File: src/rtl/cache_ctrl.sv
// rtl/cache_ctrl.sv - miss controller and memory arbiter for split 8-line I/D caches
// Hits complete in one cycle; misses sequence evict/fill/install over one shared memory port.
module cache_ctrl (
  input  logic        clk,
  input  logic        rst_n,
  input  logic [15:0] i_addr,
  input  logic        i_re,
  output logic [15:0] i_rdata,
  output logic        i_rdy,
  input  logic [15:0] d_addr,
  input  logic        d_re,
  input  logic        d_we,
  input  logic [15:0] d_wdata,
  output logic [15:0] d_rdata,
  output logic        d_rdy,
  output logic [13:0] ic_addr,
  output logic [13:0] dc_addr,
  output logic [63:0] ic_wr_data,
  output logic [63:0] dc_wr_data,
  output logic        ic_wdirty,
  output logic        dc_wdirty,
  output logic        ic_we,
  output logic        dc_we,
  output logic        ic_re,
  output logic        dc_re,
  input  logic [63:0] ic_rd_data,
  input  logic [63:0] dc_rd_data,
  input  logic [10:0] ic_tag_out,
  input  logic [10:0] dc_tag_out,
  input  logic        ic_hit,
  input  logic        dc_hit,
  input  logic        ic_dirty,
  input  logic        dc_dirty,
  output logic [13:0] mem_addr,
  output logic        mem_re,
  output logic        mem_we,
  output logic [63:0] mem_wdata,
  input  logic [63:0] mem_rdata,
  input  logic        mem_rdy
);

  typedef enum logic [2:0] {IDLE, D_EVICT, D_FILL, D_INST, I_FILL, I_INST} state_t;

  state_t      state, state_nx;
  logic [63:0] fill_buf;
  logic        d_req;
  logic        unused_ic_status;

  function automatic logic [15:0] word_sel(input logic [63:0] line, input logic [1:0] k);
    return line[{k, 4'b0000} +: 16];
  endfunction

  function automatic logic [63:0] word_put(input logic [63:0] line, input logic [1:0] k,
                                           input logic [15:0] w);
    logic [63:0] r;
    r = line;
    r[{k, 4'b0000} +: 16] = w;
    return r;
  endfunction

  // The I-cache is never written dirty, so its tag and dirty status are never consulted.
  assign unused_ic_status = ^{ic_tag_out, ic_dirty};

  assign d_req      = d_re | d_we;
  assign ic_addr    = i_addr[15:2];
  assign dc_addr    = d_addr[15:2];
  assign ic_wr_data = fill_buf;
  assign ic_wdirty  = 1'b0;
  assign mem_wdata  = dc_rd_data;
  assign i_rdata    = word_sel(ic_rd_data, i_addr[1:0]);
  assign d_rdata    = word_sel(dc_rd_data, d_addr[1:0]);

  always_ff @(posedge clk or negedge rst_n) begin
    if (!rst_n) begin
      state    <= IDLE;
      fill_buf <= '0;
    end else begin
      state <= state_nx;
      if ((state == D_FILL || state == I_FILL) && mem_rdy)
        fill_buf <= mem_rdata;
    end
  end

  always_comb begin
    state_nx   = state;
    i_rdy      = 1'b0;
    d_rdy      = 1'b0;
    ic_re      = 1'b0;
    dc_re      = 1'b0;
    ic_we      = 1'b0;
    dc_we      = 1'b0;
    dc_wdirty  = 1'b0;
    dc_wr_data = word_put(dc_rd_data, d_addr[1:0], d_wdata);
    mem_re     = 1'b0;
    mem_we     = 1'b0;
    mem_addr   = d_addr[15:2];
    unique case (state)
      IDLE: begin
        ic_re = i_re;
        dc_re = d_req;
        if (d_req && dc_hit) begin
          d_rdy = 1'b1;
          if (d_we) begin
            dc_we     = 1'b1;
            dc_wdirty = 1'b1;
          end
        end
        if (i_re && ic_hit)
          i_rdy = 1'b1;
        // D misses win; a pending I miss is re-examined on the next IDLE cycle.
        if (d_req && !dc_hit)
          state_nx = dc_dirty ? D_EVICT : D_FILL;
        else if (i_re && !ic_hit)
          state_nx = I_FILL;
      end
      D_EVICT: begin
        dc_re    = 1'b1;
        mem_we   = 1'b1;
        mem_addr = {dc_tag_out, d_addr[4:2]};
        if (mem_rdy)
          state_nx = D_FILL;
      end
      D_FILL: begin
        mem_re = 1'b1;
        if (mem_rdy)
          state_nx = D_INST;
      end
      D_INST: begin
        dc_we      = 1'b1;
        dc_wdirty  = d_we;
        dc_wr_data = d_we ? word_put(fill_buf, d_addr[1:0], d_wdata) : fill_buf;
        state_nx   = IDLE;
      end
      I_FILL: begin
        mem_re   = 1'b1;
        mem_addr = i_addr[15:2];
        if (mem_rdy)
          state_nx = I_INST;
      end
      I_INST: begin
        ic_we    = 1'b1;
        state_nx = IDLE;
      end
      default: state_nx = IDLE;
    endcase
  end

endmodule

File: config.mk
export PLATFORM = ihp-sg13g2
export DESIGN_NAME = cache_ctrl
export DESIGN_NICKNAME = d
export VERILOG_FILES = /design/src/rtl/cache_ctrl.sv
export SDC_FILE = /design/constraint.sdc
export NUM_CORES = 1
export LEC_CHECK = 0
export BUFFER_PORTS_ARGS = -buffer_cell sg13g2_buf_2
export CAP_MARGIN = 20
export CELL_PAD_IN_SITES_DETAIL_PLACEMENT = 0
export CELL_PAD_IN_SITES_GLOBAL_PLACEMENT = 1
export CORE_MARGIN = 35
export CORE_UTILIZATION = 33
export DETAILED_ROUTE_END_ITERATION = 10
export PLACE_DENSITY = 0.92
export SKIP_LAST_GASP = 1
export SYNTH_ARGS = -nofsm -noshare
export SYNTH_HDL_FRONTEND = slang
export SYNTH_SLANG_ARGS = --single-unit
export TNS_END_PERCENT = 5
File: constraint.sdc
create_clock -name clk -period 3.1 [get_ports clk]
set_clock_uncertainty 0.1 [all_clocks]
set_input_delay 0.31 -clock clk [delete_from_list [all_inputs] [get_ports clk]]
set_output_delay 0.31 -clock clk [all_outputs]
set_load 0.005 [all_outputs]
File: ihp-sg13g2_excerpts/config.mk
# Some lines of ihp-sg13g2/config.mk
# A value set with ?= is a default, which the design's own settings replace.
export DONT_USE_CELLS += \
sg13g2_lgcp_1 \
sg13g2_sighold \
sg13g2_slgcp_1 \
sg13g2_dfrbp_2
export IO_PLACER_V ?= Metal2
export IO_PLACER_H ?= Metal3
export CORE_MARGIN ?= 17.5
export PLACE_DENSITY ?= 0.65
export MIN_ROUTING_LAYER    ?= Metal2
export MAX_ROUTING_LAYER    ?= Metal5
File: ihp-sg13g2_excerpts/tech.lef
# Some lines of ihp-sg13g2/lef/sg13g2_tech.lef
LAYER Metal1
  TYPE ROUTING ;
  DIRECTION HORIZONTAL ;
  PITCH 0.42 ;
  WIDTH 0.16 ;
END Metal1
LAYER Metal2
  TYPE ROUTING ;
  DIRECTION VERTICAL ;
  PITCH 0.48 ;
  WIDTH 0.20 ;
END Metal2
LAYER Metal3
  TYPE ROUTING ;
  DIRECTION HORIZONTAL ;
  PITCH 0.42 ;
  WIDTH 0.20 ;
END Metal3
LAYER Metal4
  TYPE ROUTING ;
  DIRECTION VERTICAL ;
  PITCH 0.48 ;
  WIDTH 0.20 ;
END Metal4
LAYER Metal5
  TYPE ROUTING ;
  DIRECTION HORIZONTAL ;
  PITCH 0.42 ;
  WIDTH 0.20 ;
END Metal5
# Some lines of ihp-sg13g2/lef/sg13g2_stdcell.lef
SITE CoreSite
  CLASS CORE ;
  SIZE 0.48 BY 3.78 ;
END CoreSite
File: ihp-sg13g2_excerpts/setRC.tcl
# Some lines of ihp-sg13g2/setRC.tcl
# kohm/um and pF/um, for estimates until the routed wires are extracted.
set_layer_rc -layer Metal2 -resistance 2.53519E-03 -capacitance 1.69121E-04
set_layer_rc -layer Metal3 -resistance 1.54329E-03 -capacitance 1.82832E-04
set_layer_rc -layer Metal4 -resistance 6.31424E-04 -capacitance 1.66454E-04
set_layer_rc -layer Metal5 -resistance 6.84051E-04 -capacitance 8.57431E-05
set_wire_rc -signal -resistance 2.07259E-03 -capacitance 1.73072E-04
set_wire_rc -clock -resistance 2.48603E-03 -capacitance 1.44812E-04
File: ihp-sg13g2_excerpts/cells.lib
/* Excerpt of the cell library that the flow read, with its values unchanged. Cells: for some kinds
   of gate, the type with the most instances after synthesis (run 1). It also covers part of the
   worst setup path after layout (run 1). Delay tables are given for some arcs of that path, cut to
   the rows and columns near its slews and loads. Where several tables fit an arc's edges, the
   slowest sets its delay; tables that set no delay on this path are left out. Everything else is
   left out. */
/* ihp-sg13g2/lib/sg13g2_stdcell_typ_1p20V_25C.lib */
library (sg13g2_stdcell_typ_1p20V_25C) {
  delay_model : table_lookup;
  capacitive_load_unit (1,pf);
  leakage_power_unit : "1pW";
  time_unit : "1ns";
  voltage_unit : "1V";
  nom_temperature : 25;
  nom_voltage : 1.2;
  operating_conditions (sg13g2_stdcell_typ_1p20V_25C) {
    process : 1;
    temperature : 25;
    voltage : 1.2;
  }
  lu_table_template (TIMING_DELAY_7x7ds1) {
    variable_1 : input_net_transition;
    variable_2 : total_output_net_capacitance;
  }
  cell (sg13g2_a21oi_1) {
    area : 9.072;
    pin (Y) {
      direction : "output";
      function : "!((A1*A2)+B1)";
      timing () {
        related_pin : "B1";
        timing_sense : negative_unate;
        timing_type : combinational;
        when : "(A1 * !A2)";
        cell_rise (TIMING_DELAY_7x7ds1) {
          index_1 ("0.0966, 0.174, 0.3294");
          index_2 ("0.0234, 0.039");
          values ( \
            "0.213119, 0.303945", \
            "0.246723, 0.338496", \
            "0.306734, 0.407092" \
          );
        }
      }
    }
    pin (A1) {
      direction : "input";
      capacitance : 0.00301392;
    }
    pin (A2) {
      direction : "input";
      capacitance : 0.00304949;
    }
    pin (B1) {
      direction : "input";
      capacitance : 0.00287829;
    }
  }
  cell (sg13g2_a221oi_1) {
    area : 14.5152;
    pin (Y) {
      direction : "output";
      function : "!((A1*A2)+(B1*B2)+C1)";
      timing () {
        related_pin : "A2";
        timing_sense : negative_unate;
        timing_type : combinational;
        when : "(A1 * !B1 * !B2 * !C1)";
        cell_fall (TIMING_DELAY_7x7ds1) {
          index_1 ("0.0966, 0.174, 0.3294");
          index_2 ("0.001, 0.0234, 0.039");
          values ( \
            "0.0883934, 0.192661, 0.25844", \
            "0.112074, 0.226075, 0.293782", \
            "0.147756, 0.282244, 0.356759" \
          );
        }
      }
    }
    pin (A1) {
      direction : "input";
      capacitance : 0.00296655;
    }
    pin (A2) {
      direction : "input";
      capacitance : 0.00300247;
    }
    pin (B1) {
      direction : "input";
      capacitance : 0.00292453;
    }
    pin (B2) {
      direction : "input";
      capacitance : 0.00302059;
    }
    pin (C1) {
      direction : "input";
      capacitance : 0.0028559;
    }
  }
  cell (sg13g2_and3_1) {
    area : 12.7008;
    cell_leakage_power : 146.662;
    pin (X) {
      direction : "output";
      function : "(A*B*C)";
    }
    pin (A) {
      direction : "input";
      capacitance : 0.00253572;
    }
    pin (B) {
      direction : "input";
      capacitance : 0.00251441;
    }
    pin (C) {
      direction : "input";
      capacitance : 0.00252248;
    }
  }
  cell (sg13g2_buf_1) {
    area : 7.2576;
    cell_leakage_power : 110.317;
    pin (X) {
      direction : "output";
      function : "A";
      timing () {
        related_pin : "A";
        timing_sense : positive_unate;
        timing_type : combinational;
        cell_rise (TIMING_DELAY_7x7ds1) {
          index_1 ("0.0966, 0.174, 0.3294, 0.6408");
          index_2 ("0.039, 0.0648");
          values ( \
            "0.192875, 0.26469", \
            "0.214343, 0.286279", \
            "0.246186, 0.317797", \
            "0.292117, 0.363637" \
          );
        }
      }
    }
    pin (A) {
      direction : "input";
      capacitance : 0.00226339;
    }
  }
  cell (sg13g2_dfrbpq_1) {
    area : 48.9888;
    cell_leakage_power : 510.516;
    pin (Q) {
      direction : "output";
      function : "IQ";
      timing () {
        related_pin : "CLK";
        timing_sense : non_unate;
        timing_type : rising_edge;
        cell_fall (TIMING_DELAY_7x7ds1) {
          index_1 ("0.0186, 0.0966");
          index_2 ("0.001, 0.0234");
          values ( \
            "0.154285, 0.209118", \
            "0.191894, 0.246853" \
          );
        }
      }
    }
    pin (CLK) {
      direction : "input";
      capacitance : 0.00276968;
    }
    pin (D) {
      direction : "input";
      capacitance : 0.00141962;
    }
    pin (RESET_B) {
      direction : "input";
      capacitance : 0.00508666;
    }
    ff (IQ,IQN) {
      clear : "RESET_B'";
      clocked_on : "CLK";
      next_state : "D";
    }
  }
  cell (sg13g2_inv_1) {
    area : 5.4432;
    cell_leakage_power : 63.0032;
    pin (Y) {
      direction : "output";
      function : "!(A)";
    }
    pin (A) {
      direction : "input";
      capacitance : 0.00286745;
    }
  }
  cell (sg13g2_mux2_1) {
    area : 18.144;
    cell_leakage_power : 246.339;
    pin (X) {
      direction : "output";
      function : "(!S*A0)+(S*A1)";
    }
    pin (A0) {
      direction : "input";
      capacitance : 0.00278055;
    }
    pin (A1) {
      direction : "input";
      capacitance : 0.00288461;
    }
    pin (S) {
      direction : "input";
      capacitance : 0.00505031;
    }
  }
  cell (sg13g2_nand3b_1) {
    area : 12.7008;
    pin (Y) {
      direction : "output";
      function : "!(!A_N*B*C)";
      timing () {
        related_pin : "A_N";
        timing_sense : positive_unate;
        timing_type : combinational;
        cell_fall (TIMING_DELAY_7x7ds1) {
          index_1 ("0.0186, 0.0966");
          index_2 ("0.0234, 0.039, 0.0648");
          values ( \
            "0.214057, 0.307378, 0.461502", \
            "0.245637, 0.339225, 0.493611" \
          );
        }
      }
    }
    pin (A_N) {
      direction : "input";
      capacitance : 0.00222256;
    }
    pin (B) {
      direction : "input";
      capacitance : 0.00297309;
    }
    pin (C) {
      direction : "input";
      capacitance : 0.00298984;
    }
  }
}
=== Word level (Yosys, flattened, before mapping) ===
Cells that the tools add are included.

* Output and inout port bits: 276
* Flip-flop bits (word level): 67

* Bitwise logic cells: 1
* Add/sub/neg operators: 1
* Shift operators: 4
* Equality and inequality tests: 9
* Multiplexer cells: 25
* Reduce and logical (&&, ||, !) cells: 11

{| class="wikitable"
|+ Operator list
! operator !! count
|-
| $bwmux W64 || 2
|-
| $mux W64 || 2
|-
| $shiftx A64 B7 Y16 || 2
|-
| $shift A16 B8 Y64 const A || 1
|-
| $shiftx A16 B8 Y64 || 1
|-
| $pmux W14 S2 || 1
|-
| $mux W3 || 5
|-
| $pmux W3 S4 || 1
|-
| $mux W1 || 10
|-
| $neg A6 Y8 || 1
|-
| $eq A3 B2 Y1 const B || 2
|-
| $eq A3 B3 Y1 const B || 2
|-
| $ne A2 B2 Y1 const B || 3
|-
| $pmux W1 S2 || 3
|-
| $logic_and A1 B1 Y1 || 5
|-
| $reduce_and A4 Y1 || 1
|-
| $eq A3 B1 Y1 const B || 1
|-
| $logic_not A3 Y1 || 1
|-
| $ne A3 B3 Y1 const B || 1
|-
| $logic_not A1 Y1 || 2
|-
| $mux W2 || 1
|-
| $reduce_or A2 Y1 || 1
|-
| $logic_or A1 B1 Y1 || 1
|-
| $or A1 B1 Y1 || 1
|}

=== Logic depth before layout (Yosys ltp) ===
Gate-level depths: netlist (run 1).

* Depth after elaboration: 5
* Mapped depth: 7
* Mapped depth without buffers: 3

=== Worst setup path after synthesis (run 1) ===
No wires, ideal clock.

* Kind: in2out
* From: input i_addr[0]
* To: output i_rdata[10]
* Path buffers: 2
* Stages on the path: 3
* Arrival time: 0.979 ns
* Setup slack: 1.711 ns
* Cells stage by stage: buf_2 -> buf_2 -> mux4_1

* Cells in the longest elaborated chain, start to end: 1

{| class="wikitable"
|+ Ends and longest elaborated chain
! element !! line !! RTL
|-
| start: declaration || 6 || <nowiki>input logic [15:0] i_addr,</nowiki>
|-
| $shiftx A64 B7 Y16 || 50 || <nowiki>return line[{k, 4'b0000} +: 16];</nowiki>
|-
| end: declaration || 8 || <nowiki>output logic [15:0] i_rdata,</nowiki>
|}

No other way between the ends.

=== Worst setup path after layout (run 1) ===
* From: register state[2]
* To: output dc_wr_data[43]

* Cells in the longest elaborated chain, start to end: 2

{| class="wikitable"
|+ Ends and longest elaborated chain
! element !! line !! RTL
|-
| start: declaration || 44 || <nowiki>state_t state, state_nx;</nowiki>
|-
| start signal: assignment || 78 || <nowiki>state <= state_nx;</nowiki>
|-
| $eq A3 B2 Y1 || 97 || <nowiki>unique case (state)</nowiki>
|-
| $mux W64 || 97 ||
|-
| end: declaration || 19 || <nowiki>output logic [63:0] dc_wr_data,</nowiki>
|}

No other way between the ends.

=== Cells and area after synthesis (run 1), for the excerpt's cell types ===
{| class="wikitable"
|+ Instances and area
! cell !! count !! area of all instances (µm²)
|-
| mux2_1 || 109 || 1,977.7
|-
| buf_1 || 108 || 783.8
|-
| inv_1 || 97 || 528.0
|-
| dfrbpq_1 || 67 || 3,282.2
|-
| and3_1 || 50 || 635.0
|-
| a221oi_1 || 34 || 493.5
|-
| a21oi_1 || 15 || 136.1
|-
| nand3b_1 || 1 || 12.7
|-
| types not in the excerpt (19) || 214 || 3,218.7
|-
| total || 695 || 11,067.8
|}

=== Worst setup path after layout (run 1), arc by arc ===
With extracted wires. A load is pins plus wire; the timer also models wire resistance, so a delay can differ from the table's value at that load.

* Kind: reg2out
* Clock arrival at the launching flip-flop: 0.2964 ns

{| class="wikitable"
|+ Arc by arc
! cell !! arc !! transitions !! wire delay to the input (ns) !! input transition (ns) !! output load (pF) !! arc delay (ns) !! output arrival (ns)
|-
| dfrbpq_1 || CLK to Q || rise to fall || 0.0000 || 0.0273 || 0.0132 || 0.1882 || 0.4847
|-
| nand3b_1 || A_N to Y || fall to fall || 0.0001 || 0.0487 || 0.0328 || 0.2820 || 0.7668
|-
| buf_1 || A to X || fall to fall || 0.0005 || 0.2867 || 0.0383 || 0.2188 || 0.9861
|-
| a21oi_1 || B1 to Y || fall to rise || 0.0004 || 0.1256 || 0.0340 || 0.2870 || 1.2735
|-
| buf_1 || A to X || rise to rise || 0.0011 || 0.3015 || 0.0548 || 0.2835 || 1.5581
|-
| a221oi_1 || A2 to Y || rise to fall || 0.0002 || 0.2281 || 0.0102 || 0.1741 || 1.7324
|-
| buf_2 || A to X || fall to fall || 0.0002 || 0.1310 || 0.0214 || 0.1360 || 1.8685
|}

* Arrival time: 1.8692 ns
* Required time: 2.6900 ns
* Setup slack: 0.8208 ns

==> qor.yml, run 1 <==
hold_ws_ns: 0.101
htree_levels: 4
gr-total-overflow: 0
drt-metal2-wl_mm: 33.2
worstHoldStart: "mem_rdata[48]"
cap_violations: 0
ys_seq_area_frac: 0.297
cp_slowest_stage_delay_ns: 0.29
min_path_type: "in2reg"
placed_cells: 1163
place.gp.congestion: 0.676
yosysTopAreaCellShare: 0.297
wl_mm: 60.8
die_y_um: 253
area_growth_pct: 44.0
worstMarginPinSlew_ns: 0.629
die_w_um: 253
crit_slowest_cell: "a21oi_1"
rsz0062_at_grt: "false"
cpMostUsedCell: "buf_1"
ys_warn_count: 1
cts_inserted_buffers: 17
leakagePower_nw: 1140
taps: 0
required_ns: 2.69
slew_violations: 0
rows: 47
die-area_mm2: 0.0641
crit-reg2reg-launch: "state[1]"
clk_latency_ns: 0.30
synth_most_common_cell: "mux2_1"
io_buffers: 534
syn_avg_cell_area_um2: 15.9
stdcell_count: 1193
yosys.area.top_type: "dfrbpq_1"
synthTopCellsByCount: "mux2_1, buf_1, inv_1, dfrbpq_1, and3_1"
post-route-util: 0.491
grt_usage: 0.119
metal4_length_mm: 1.88
peakVddDrop_uv: 5830
clockRootBuffer: "buf_8"
fin_crit_sh: 0.735
syn_inst: 695
final.min_clock_period_ns: 2.28
num_antenna_cells: 0
synthDistinctLibCells: 27
nets: 1454
synth.cell_area_mm2: 0.0111
reg2reg_slack_ns: 1.22
synth_top_flop_cell: "dfrbpq_1"
grt_pass1_vias: 7507
startpoint_type: "flip-flop"
first_pass_iters: 5
wl_metal3_mm: 25.8
drc: 0
cts_setup_buffers: 0
core_mm2: 0.0325
violations: "fanout limit"
cp.arrival_ns: 1.87
p_total_mw: 5.50
hold_viol: 0
drive_gt1_frac: 0.470
clockBufferDepth: 2
ant_nets: 0
wl_per_cell_um: 51.0
syn-num-nets: 967
cts.sinks: 67
cts.clk_slew.worst_paths_ns: 0.03
clock.fmax_mhz: 439
via_count: 7191
critPathCaptureType: "output port"
grt_max_degree: 17
status: "finished, violations left"
antenna_found_initial: 0
boundaryPins: 548
cp_max_fo: 8
finalSetupViolCount: 0
dp_hpwl_mm: 55.2
postCtsHoldBufs: 0
drt_iter0_markers: 702
viasPerCell: 6.03
synth.area.top_cells: "dfrbpq_1, mux2_1, mux4_1"
finalSetupTns_ns: 0
initial_core_util: 0.341
grt_pass1_wl_mm: 78.7
ys_ff_latch: 67
setup.worst_path.start: "state[2]"
slew_headroom: 0.749
crit_type: "reg2out"
tritoncts: "done"
cts-resized-gates: 0
drv_fanout: 1
powerDensity_mw_per_mm2: 345
crit_path_cell_trace: "nand3b_1, buf_1, a21oi_1, buf_1, a221oi_1, buf_2"
-- layer usage --
layer | up-vias | global-route usage | share of wire
Metal5 | - | 0 | 0.000099
Metal4 | 4 | 0.000658 | 0.031
Metal3 | 275 | 0.184 | 0.42
Metal2 | 3497 | 0.302 | 0.55
Metal1 | 3415 | - | -
-- cells in the final DEF (no fill, tap or decap), types with 4 or more instances in the layout --
master    instances
buf_2           538
mux2_1          109
a221oi_1         34
a21oi_1          15
dfrbpq_1         67
buf_1            80
inv_1           110
buf_16           16
nor2_1            4
nand3_1          22
nand2b_1          6
o21ai_1          34
nor3_1           17
and3_1           50
mux4_1           32
or3_1            23
nor2b_1          16
-- final timing paths --
kind	end	depth (start not counted)
min in group asynchronous	ic_wr_data[56]	2
worst min-delay path	ic_wr_data[48]	2
worst max register to register	ic_wr_data[59]	6
worst max-delay path	dc_wr_data[43]	6
max in group asynchronous	ic_wr_data[33]	4
worst min register to register	ic_wr_data[19]	1
-- registers in the layout (all words and copies together) (netlist names) --
name and count:
ic_wr_data 64, state 3
-- area by class of cell --
type / count / area (µm²)
Timing Repair Buffer: 618 / 5460
Inverter: 97 / 528
Fill cell: 1971 / 16600
Multi-Input combinational cell: 380 / 5840
Clock buffer: 17 / 749
Clock inverter: 13 / 70.8
Tie cell: 1 / 7.26
Sequential cell: 67 / 3280
-- worst max-delay path: cells and delay by family (launching register included) --
kind / cells / cell delay (ns)
compound gates: 2 / 0.46
buf+inv: 3 / 0.64
flops: 1 / 0.19
simple gates: 1 / 0.28
-- where the power goes --
part	switching [mW]	total [mW]	internal, mW
Sequential	0.255	2.02	1.77
Clock	0.329	1.11	0.784
Combinational	1.16	2.36	1.20
Total	1.75	5.50	3.75
-- metrics by stage --
stage | worst slack, ns | instance area [µm²]
after floorplan | 1.71 | 11100
after global placement | 1.07 | 15100
after detailed placement | 1.04 | 15100
after CTS | 0.747 | 15900
after global routing | 0.621 | 15900
final | 0.821 | 15900
-- cell families after synthesis --
| kind of cell | synth area share |
|---|---|
| AO/OA/AOI/OAI | 0.0887 |
| buffers and inverters | 0.175 |
| flip-flops | 0.297 |
| multiplexers | 0.289 |
| other | 0.000656 |
| AND/OR/NAND/NOR | 0.150 |
Power figures use the tool's default switching activity.
==> run 2: changes to the inputs <==
--- a/config.mk
+++ b/config.mk
@@ -10,9 +10,9 @@
 export CELL_PAD_IN_SITES_DETAIL_PLACEMENT = 0
 export CELL_PAD_IN_SITES_GLOBAL_PLACEMENT = 1
 export CORE_MARGIN = 35
-export CORE_UTILIZATION = 33
+export CORE_UTILIZATION = 28
 export DETAILED_ROUTE_END_ITERATION = 10
-export PLACE_DENSITY = 0.92
+export PLACE_DENSITY = 0.83
 export SKIP_LAST_GASP = 1
 export SYNTH_ARGS = -nofsm -noshare
 export SYNTH_HDL_FRONTEND = slang
==> constraint.sdc (replaced) <==
create_clock -name clk -period 1.9 [get_ports clk]
set_clock_uncertainty 0.1 [all_clocks]
set_input_delay 0.19 -clock clk [delete_from_list [all_inputs] [get_ports clk]]
set_output_delay 0.19 -clock clk [all_outputs]
set_load 0.005 [all_outputs]
==> run 2 against run 1 <==
Compared with the run above: the flow still finishes with violations (fanout limit); first-iteration DRC count fell by 7.3%; final area rose by 8.2%; power rose by 67%; via count rose by 4.4%; non-clock buffer count rose by 85; register-to-register slack got worse by 0.85 ns; cell count rose by 7.1%; clock-buffer cell count did not move; wire length rose by 1.9%; critical path depth did not move; critical path type unchanged; critical endpoint unchanged.
==> qor.yml, run 2 (synthesized netlist as in run 1, its figures left out) <==
status: "finished, violations left"
violations: "fanout limit"
cts.sinks: 67  # unchanged
critPathCaptureType: "output port"
largest_reg_flops: 64  # unchanged
sequentialPowerShare: 0.360  # -0.008
power.share.clock: 0.199  # -0.004
cp.arrival_ns: 1.50  # -0.37 ns
register_area_mm2: 0.00328  # about the same
power.switching_mw: 2.92  # +67%
final.min_clock_period_ns: 1.79
post-route-util: 0.450  # -0.0406
viasPerCell: 5.88  # -2.5%
antenna_found_initial: 0  # unchanged
grt_usage: 0.107  # -0.0113
dp_hpwl_mm: 54.9  # -0.50%
nets: 1539  # +5.8%
drc: 0  # unchanged
clockRootBuffer: "buf_8"
required_ns: 1.61  # -1.08 ns
drt_iter0_markers: 651  # -7.3%
area_growth_pct: 55.7
first_pass_iters: 4  # -1
p_int_mw: 6.27  # +67%
nFillCells: 2383  # +21%
worst_slack_ns: 0.109  # -0.711 ns
io_buffers: 534  # unchanged
min_path_type: "in2reg"
startpoint_type: "flip-flop"
cp_max_fo: 8  # unchanged
powerDensity_mw_per_mm2: 533  # +55%
die_w_um: 269  # +6.2%
ant_nets: 0  # unchanged
worstMarginPinSlew_ns: 0.360  # -0.269 ns
num_antenna_cells: 0  # unchanged
drv_fanout: 1  # unchanged
grt_pass1_vias: 7713  # +2.7%
reg2reg_slack_ns: 0.37  # -0.85 ns
cap_violations: 0  # unchanged
cts_inserted_buffers: 17  # unchanged
clock.fmax_mhz: 558
final_common_cell: "buf_2"
hold_viol: 0  # unchanged
die_y_um: 269  # +6.2%
slew_headroom: 0.856  # +0.107
crit_type: "reg2out"
drive_gt1_frac: 0.454  # -0.0164
htree_levels: 4  # unchanged
rsz0062_at_grt: "true"
boundaryPins: 548  # unchanged
leakagePower_nw: 1440  # +26%
combPwrFrac: 0.441  # +0.012
finalSetupTns_ns: 0  # unchanged
clk_latency_ns: 0.30  # about the same
wl_mm: 62.0  # +1.9%
rows: 51  # +8.5%
multi_input_area_mm2: 0.00585  # +0.19%
place.gp.congestion: 0.659  # -2.5%
gr-total-overflow: 0  # unchanged
finalSetupViolCount: 0  # unchanged
clockBufferDepth: 2  # unchanged
slew_violations: 0  # unchanged
final_cell_mix: "buf_2, inv_1, mux2_1"
taps: 0  # unchanged
grt_pass1_wl_mm: 80.5  # +2.4%
tritoncts: "done"
grt_max_degree: 17  # unchanged
swShare: 0.318  # about the same
wl_per_cell_um: 48.5  # -4.9%
peakVddDrop_uv: 8410  # +44%
core_mm2: 0.0383  # +18%
die-area_mm2: 0.0723  # +13%
initial_core_util: 0.289  # -0.0517
via_count: 7510  # +4.4%
p_total_mw: 9.18  # +67%
dp_slack_ns: 0.160  # -0.876 ns
cts.clk_slew.worst_paths_ns: 0.03  # about the same
fin_crit_sh: 0.942
-- run 2: cell types whose count changed in the layout (fill, tap and decap cells not counted), moves of 2 or more --
cell           delta
dlygate4sd3_1    +66
buf_2            +10
buf_4             +5
buf_1             +3
a21oi_1           -2
a21oi_2           +2
-- run 2: path summary, 6_finish.rpt --
check | endpoint | start | depth (start not counted)
max in group asynchronous | ic_wr_data[2] | rst_n | 4
min reg2reg | ic_wr_data[46] | ic_wr_data[46] | 1
max | dc_wr_data[43] | state[1] | 6
min | state[1] | mem_rdy | 3
max reg2reg | ic_wr_data[41] | state[2] | 7
min in group asynchronous | ic_wr_data[30] | rst_n | 2
-- run 2: area by class of cell --
cell class	count	share of cell area
inverter	97	0.0306
clock buffer	17	0.0435
sequential	67	0.191
tie	1	0.000421
clock inverter	13	0.00411
timing repair buffer	703	0.391
multi-input combinational	380	0.339
-- run 2: power groups by stage --
stage	combinational, mW	sequential [mW]	clock [mW]
2_1_floorplan	1.97	3.17	0
3_3_place_gp	3.87	3.29	0
3_5_place_dp	3.91	3.30	0
4_1_cts	4.01	3.29	1.85
5_1_grt	4.34	3.38	1.92
6_report	4.05	3.31	1.83
-- run 2: critical path, stage by stage, from the launching register on --
cell and delay [ns]:
dfrbpq_2 0.23, buf_4 0.13, nor2b_2 0.17, buf_1 0.11
a21oi_2 0.10, a221oi_1 0.28, buf_2 0.16
-- run 2: per-stage QoR --
step	cell area (µm²)	std cells	hold WS, ns
after floorplan	11100	695	0.187
after global placement	15300	1175	0.221
after detailed placement	15300	1175	0.224
after CTS	17200	1272	0.0104
after global routing	17200	1278	0.000549
final	17200	1278	0.0189
-- run 2: layer usage --
metal	GRT usage	routed length, µm	vias to the layer above
Metal1	-	-	3585
Metal2	0.270	33000	3665
Metal3	0.169	27000	257
Metal4	0.000931	2030	3
Metal5	0	27	-
-- run 2: repair_timing --
action / 4_1_cts / 5_1_grt
setup endpoints to repair: 33 / 52
pin swaps: 1 / 2
gates resized for setup: 0 / 8
setup buffers: 1 / 6
hold buffers: 66 / 0
hold endpoints to repair: 66 / 0
==> run 3: changes to the inputs <==
==> constraint.sdc (replaced) <==
create_clock -name clk -period 1.6 [get_ports clk]
set_clock_uncertainty 0.1 [all_clocks]
set_input_delay 0.16 -clock clk [delete_from_list [all_inputs] [get_ports clk]]
set_output_delay 0.16 -clock clk [all_outputs]
set_load 0.005 [all_outputs]
==> run 3 against run 2 <==
Compared with the run above: the flow still finishes with violations (fanout limit); non-clock buffer count grew 19; power increased by 23%; critical path depth is 1 lower; clock-buffer cell count unchanged; sequential cell count did not move; first-iteration DRC count decreased by 7.8%; hold slack improved by 0.021 ns; via count grew 1.7%; sequential share of layout area down 0.54 points; critical path type unchanged; highest routed layer unchanged.
==> qor.yml, run 3 (synthesized netlist as in run 1, its figures left out) <==
status: "finished, violations left"
violations: "fanout limit"
worst_slack_ns: 0.0189  # -0.0905 ns
finalSetupTns_ns: 0  # unchanged
clockRootBuffer: "buf_8"
grt_max_degree: 17  # unchanged
leakagePower_nw: 1440  # -0.18%
io_buffers: 534  # unchanged
final_common_cell: "buf_2"
clk_latency_ns: 0.30  # about the same
sequentialPowerShare: 0.348  # -0.012
cts.clk_slew.worst_paths_ns: 0.03  # about the same
finalSetupViolCount: 0  # unchanged
cp_max_fo: 5  # -3
grt_pass1_vias: 7822  # +1.4%
die_w_um: 269  # unchanged
wl_per_cell_um: 47.9  # -1.3%
dp_slack_ns: 0.135  # -0.0252 ns
num_antenna_cells: 0  # unchanged
boundaryPins: 548  # unchanged
via_count: 7639  # +1.7%
drive_gt1_frac: 0.470  # +0.0157
clockBufferDepth: 2  # unchanged
drv_fanout: 1  # unchanged
grt_usage: 0.108  # +0.000143
setup.worst_path.start: "state[1]"
viasPerCell: 5.89  # +0.23%
hold_viol: 0  # unchanged
clock.fmax_mhz: 632
combPwrFrac: 0.458  # +0.017
startpoint_type: "flip-flop"
crit_type: "reg2out"
final.min_clock_period_ns: 1.58
post-route-util: 0.463  # +0.0135
antenna_found_initial: 0  # unchanged
final_cell_mix: "buf_2, inv_1, mux2_1"
cp.arrival_ns: 1.32  # -0.18 ns
slew_violations: 0  # unchanged
placed_cells: 1182  # +0.60%
slew_headroom: 0.868  # +0.0112
power.switching_mw: 3.51  # +20%
dr.max_layer_used: "Metal5"
cap_violations: 0  # unchanged
required_ns: 1.34  # -0.27 ns
die-area_mm2: 0.0723  # unchanged
peakVddDrop_uv: 9540  # +14%
wl_metal3_mm: 27.3  # +1.3%
initial_core_util: 0.289  # unchanged
metal4_length_mm: 2.02  # -0.49%
place.gp.congestion: 0.657  # -0.27%
worstHoldStart: "i_re"
tritoncts: "done"
taps: 0  # unchanged
p_int_mw: 7.75  # +24%
rows: 51  # unchanged
drc: 0  # unchanged
worstMarginPinSlew_ns: 0.332  # -0.0280 ns
area_growth_pct: 60.4
htree_levels: 4  # unchanged
dp_hpwl_mm: 54.7  # -0.42%
grt_pass1_wl_mm: 80.8  # +0.37%
wl_mm: 62.1  # +0.15%
first_pass_iters: 4  # unchanged
core_mm2: 0.0383  # unchanged
critPathCaptureType: "output port"
nets: 1558  # +1.2%
stdcell_count: 1297  # +1.5%
cts.sinks: 67  # unchanged
gr-total-overflow: 0  # unchanged
crit-reg2reg-launch: "state[2]"
power.share.clock: 0.193  # -0.006
die_y_um: 269  # unchanged
fin_crit_sh: 0.988
ant_nets: 0  # unchanged
min_path_type: "in2reg"
rsz0062_at_grt: "true"
drt_iter0_markers: 600  # -7.8%
powerDensity_mw_per_mm2: 634  # +19%
drt-metal2-wl_mm: 32.7  # -0.95%
largest_reg_flops: 64  # unchanged
swShare: 0.312  # -0.00559
cts_inserted_buffers: 17  # unchanged
## run 3: metrics by stage
step                hold WS, ns  total power, mW  cell area, µm²
detailed placement        0.221             8.61           15400
CTS                     0.00971             11.0           17400
finish                   0.0400             11.3           17800
floorplan                 0.157             6.10           11100
global placement          0.218             8.56           15400
global route             0.0209             11.8           17800
## run 3: area by class of cell
type / instances / area, µm²
clock buffer: 17 / 749
clock inverter: 13 / 70.8
fill: 2291 / 20600
inverter: 97 / 528
multi-input combinational: 380 / 5860
sequential: 67 / 3290
tie: 1 / 7.26
timing repair buffer: 722 / 7250
## run 3: path summary, 6_finish.rpt
check	to	slack, ns	cells past startpoint
worst max-delay path	dc_wr_data[20]	0.02	5
worst min-delay path	state[2]	0.04	4
worst max register to register	ic_wr_data[20]	0.14	6
worst min register to register	ic_wr_data[49]	0.23	1
max in group asynchronous	ic_wr_data[32]	0.52	4
min in group asynchronous	ic_wr_data[10]	0.41	2
## run 3: routing by layer
metal / global-route usage / vias up
Metal1: - / 3625
Metal2: 0.264 / 3794
Metal3: 0.172 / 212
Metal4: 0.00413 / 8
Metal5: 0 / -
## run 3: what timing repair did
item                       in CTS  in global routing
pin swaps                       1                  9
hold endpoints to repair       69                  0
setup buffers                   5                 12
setup endpoints to repair      63                 68
hold buffers                   68                  0
gates resized for setup        14                 26
## run 3: power groups by stage
stage	Combinational [mW]	Clock, mW	Sequential [mW]
3_3_place_gp	4.65	0	3.91
6_report	5.16	2.18	3.92
5_1_grt	5.52	2.27	4.01
3_5_place_dp	4.69	0	3.92
4_1_cts	4.89	2.20	3.91
2_1_floorplan	2.33	0	3.77
## run 3: worst max-delay path, cell delays in order, from the launching register on
cell and delay, ns:
dfrbpq_2 0.20, nor2b_2 0.18, buf_8 0.11, a21oi_2 0.11, a221oi_1 0.26, buf_2 0.16
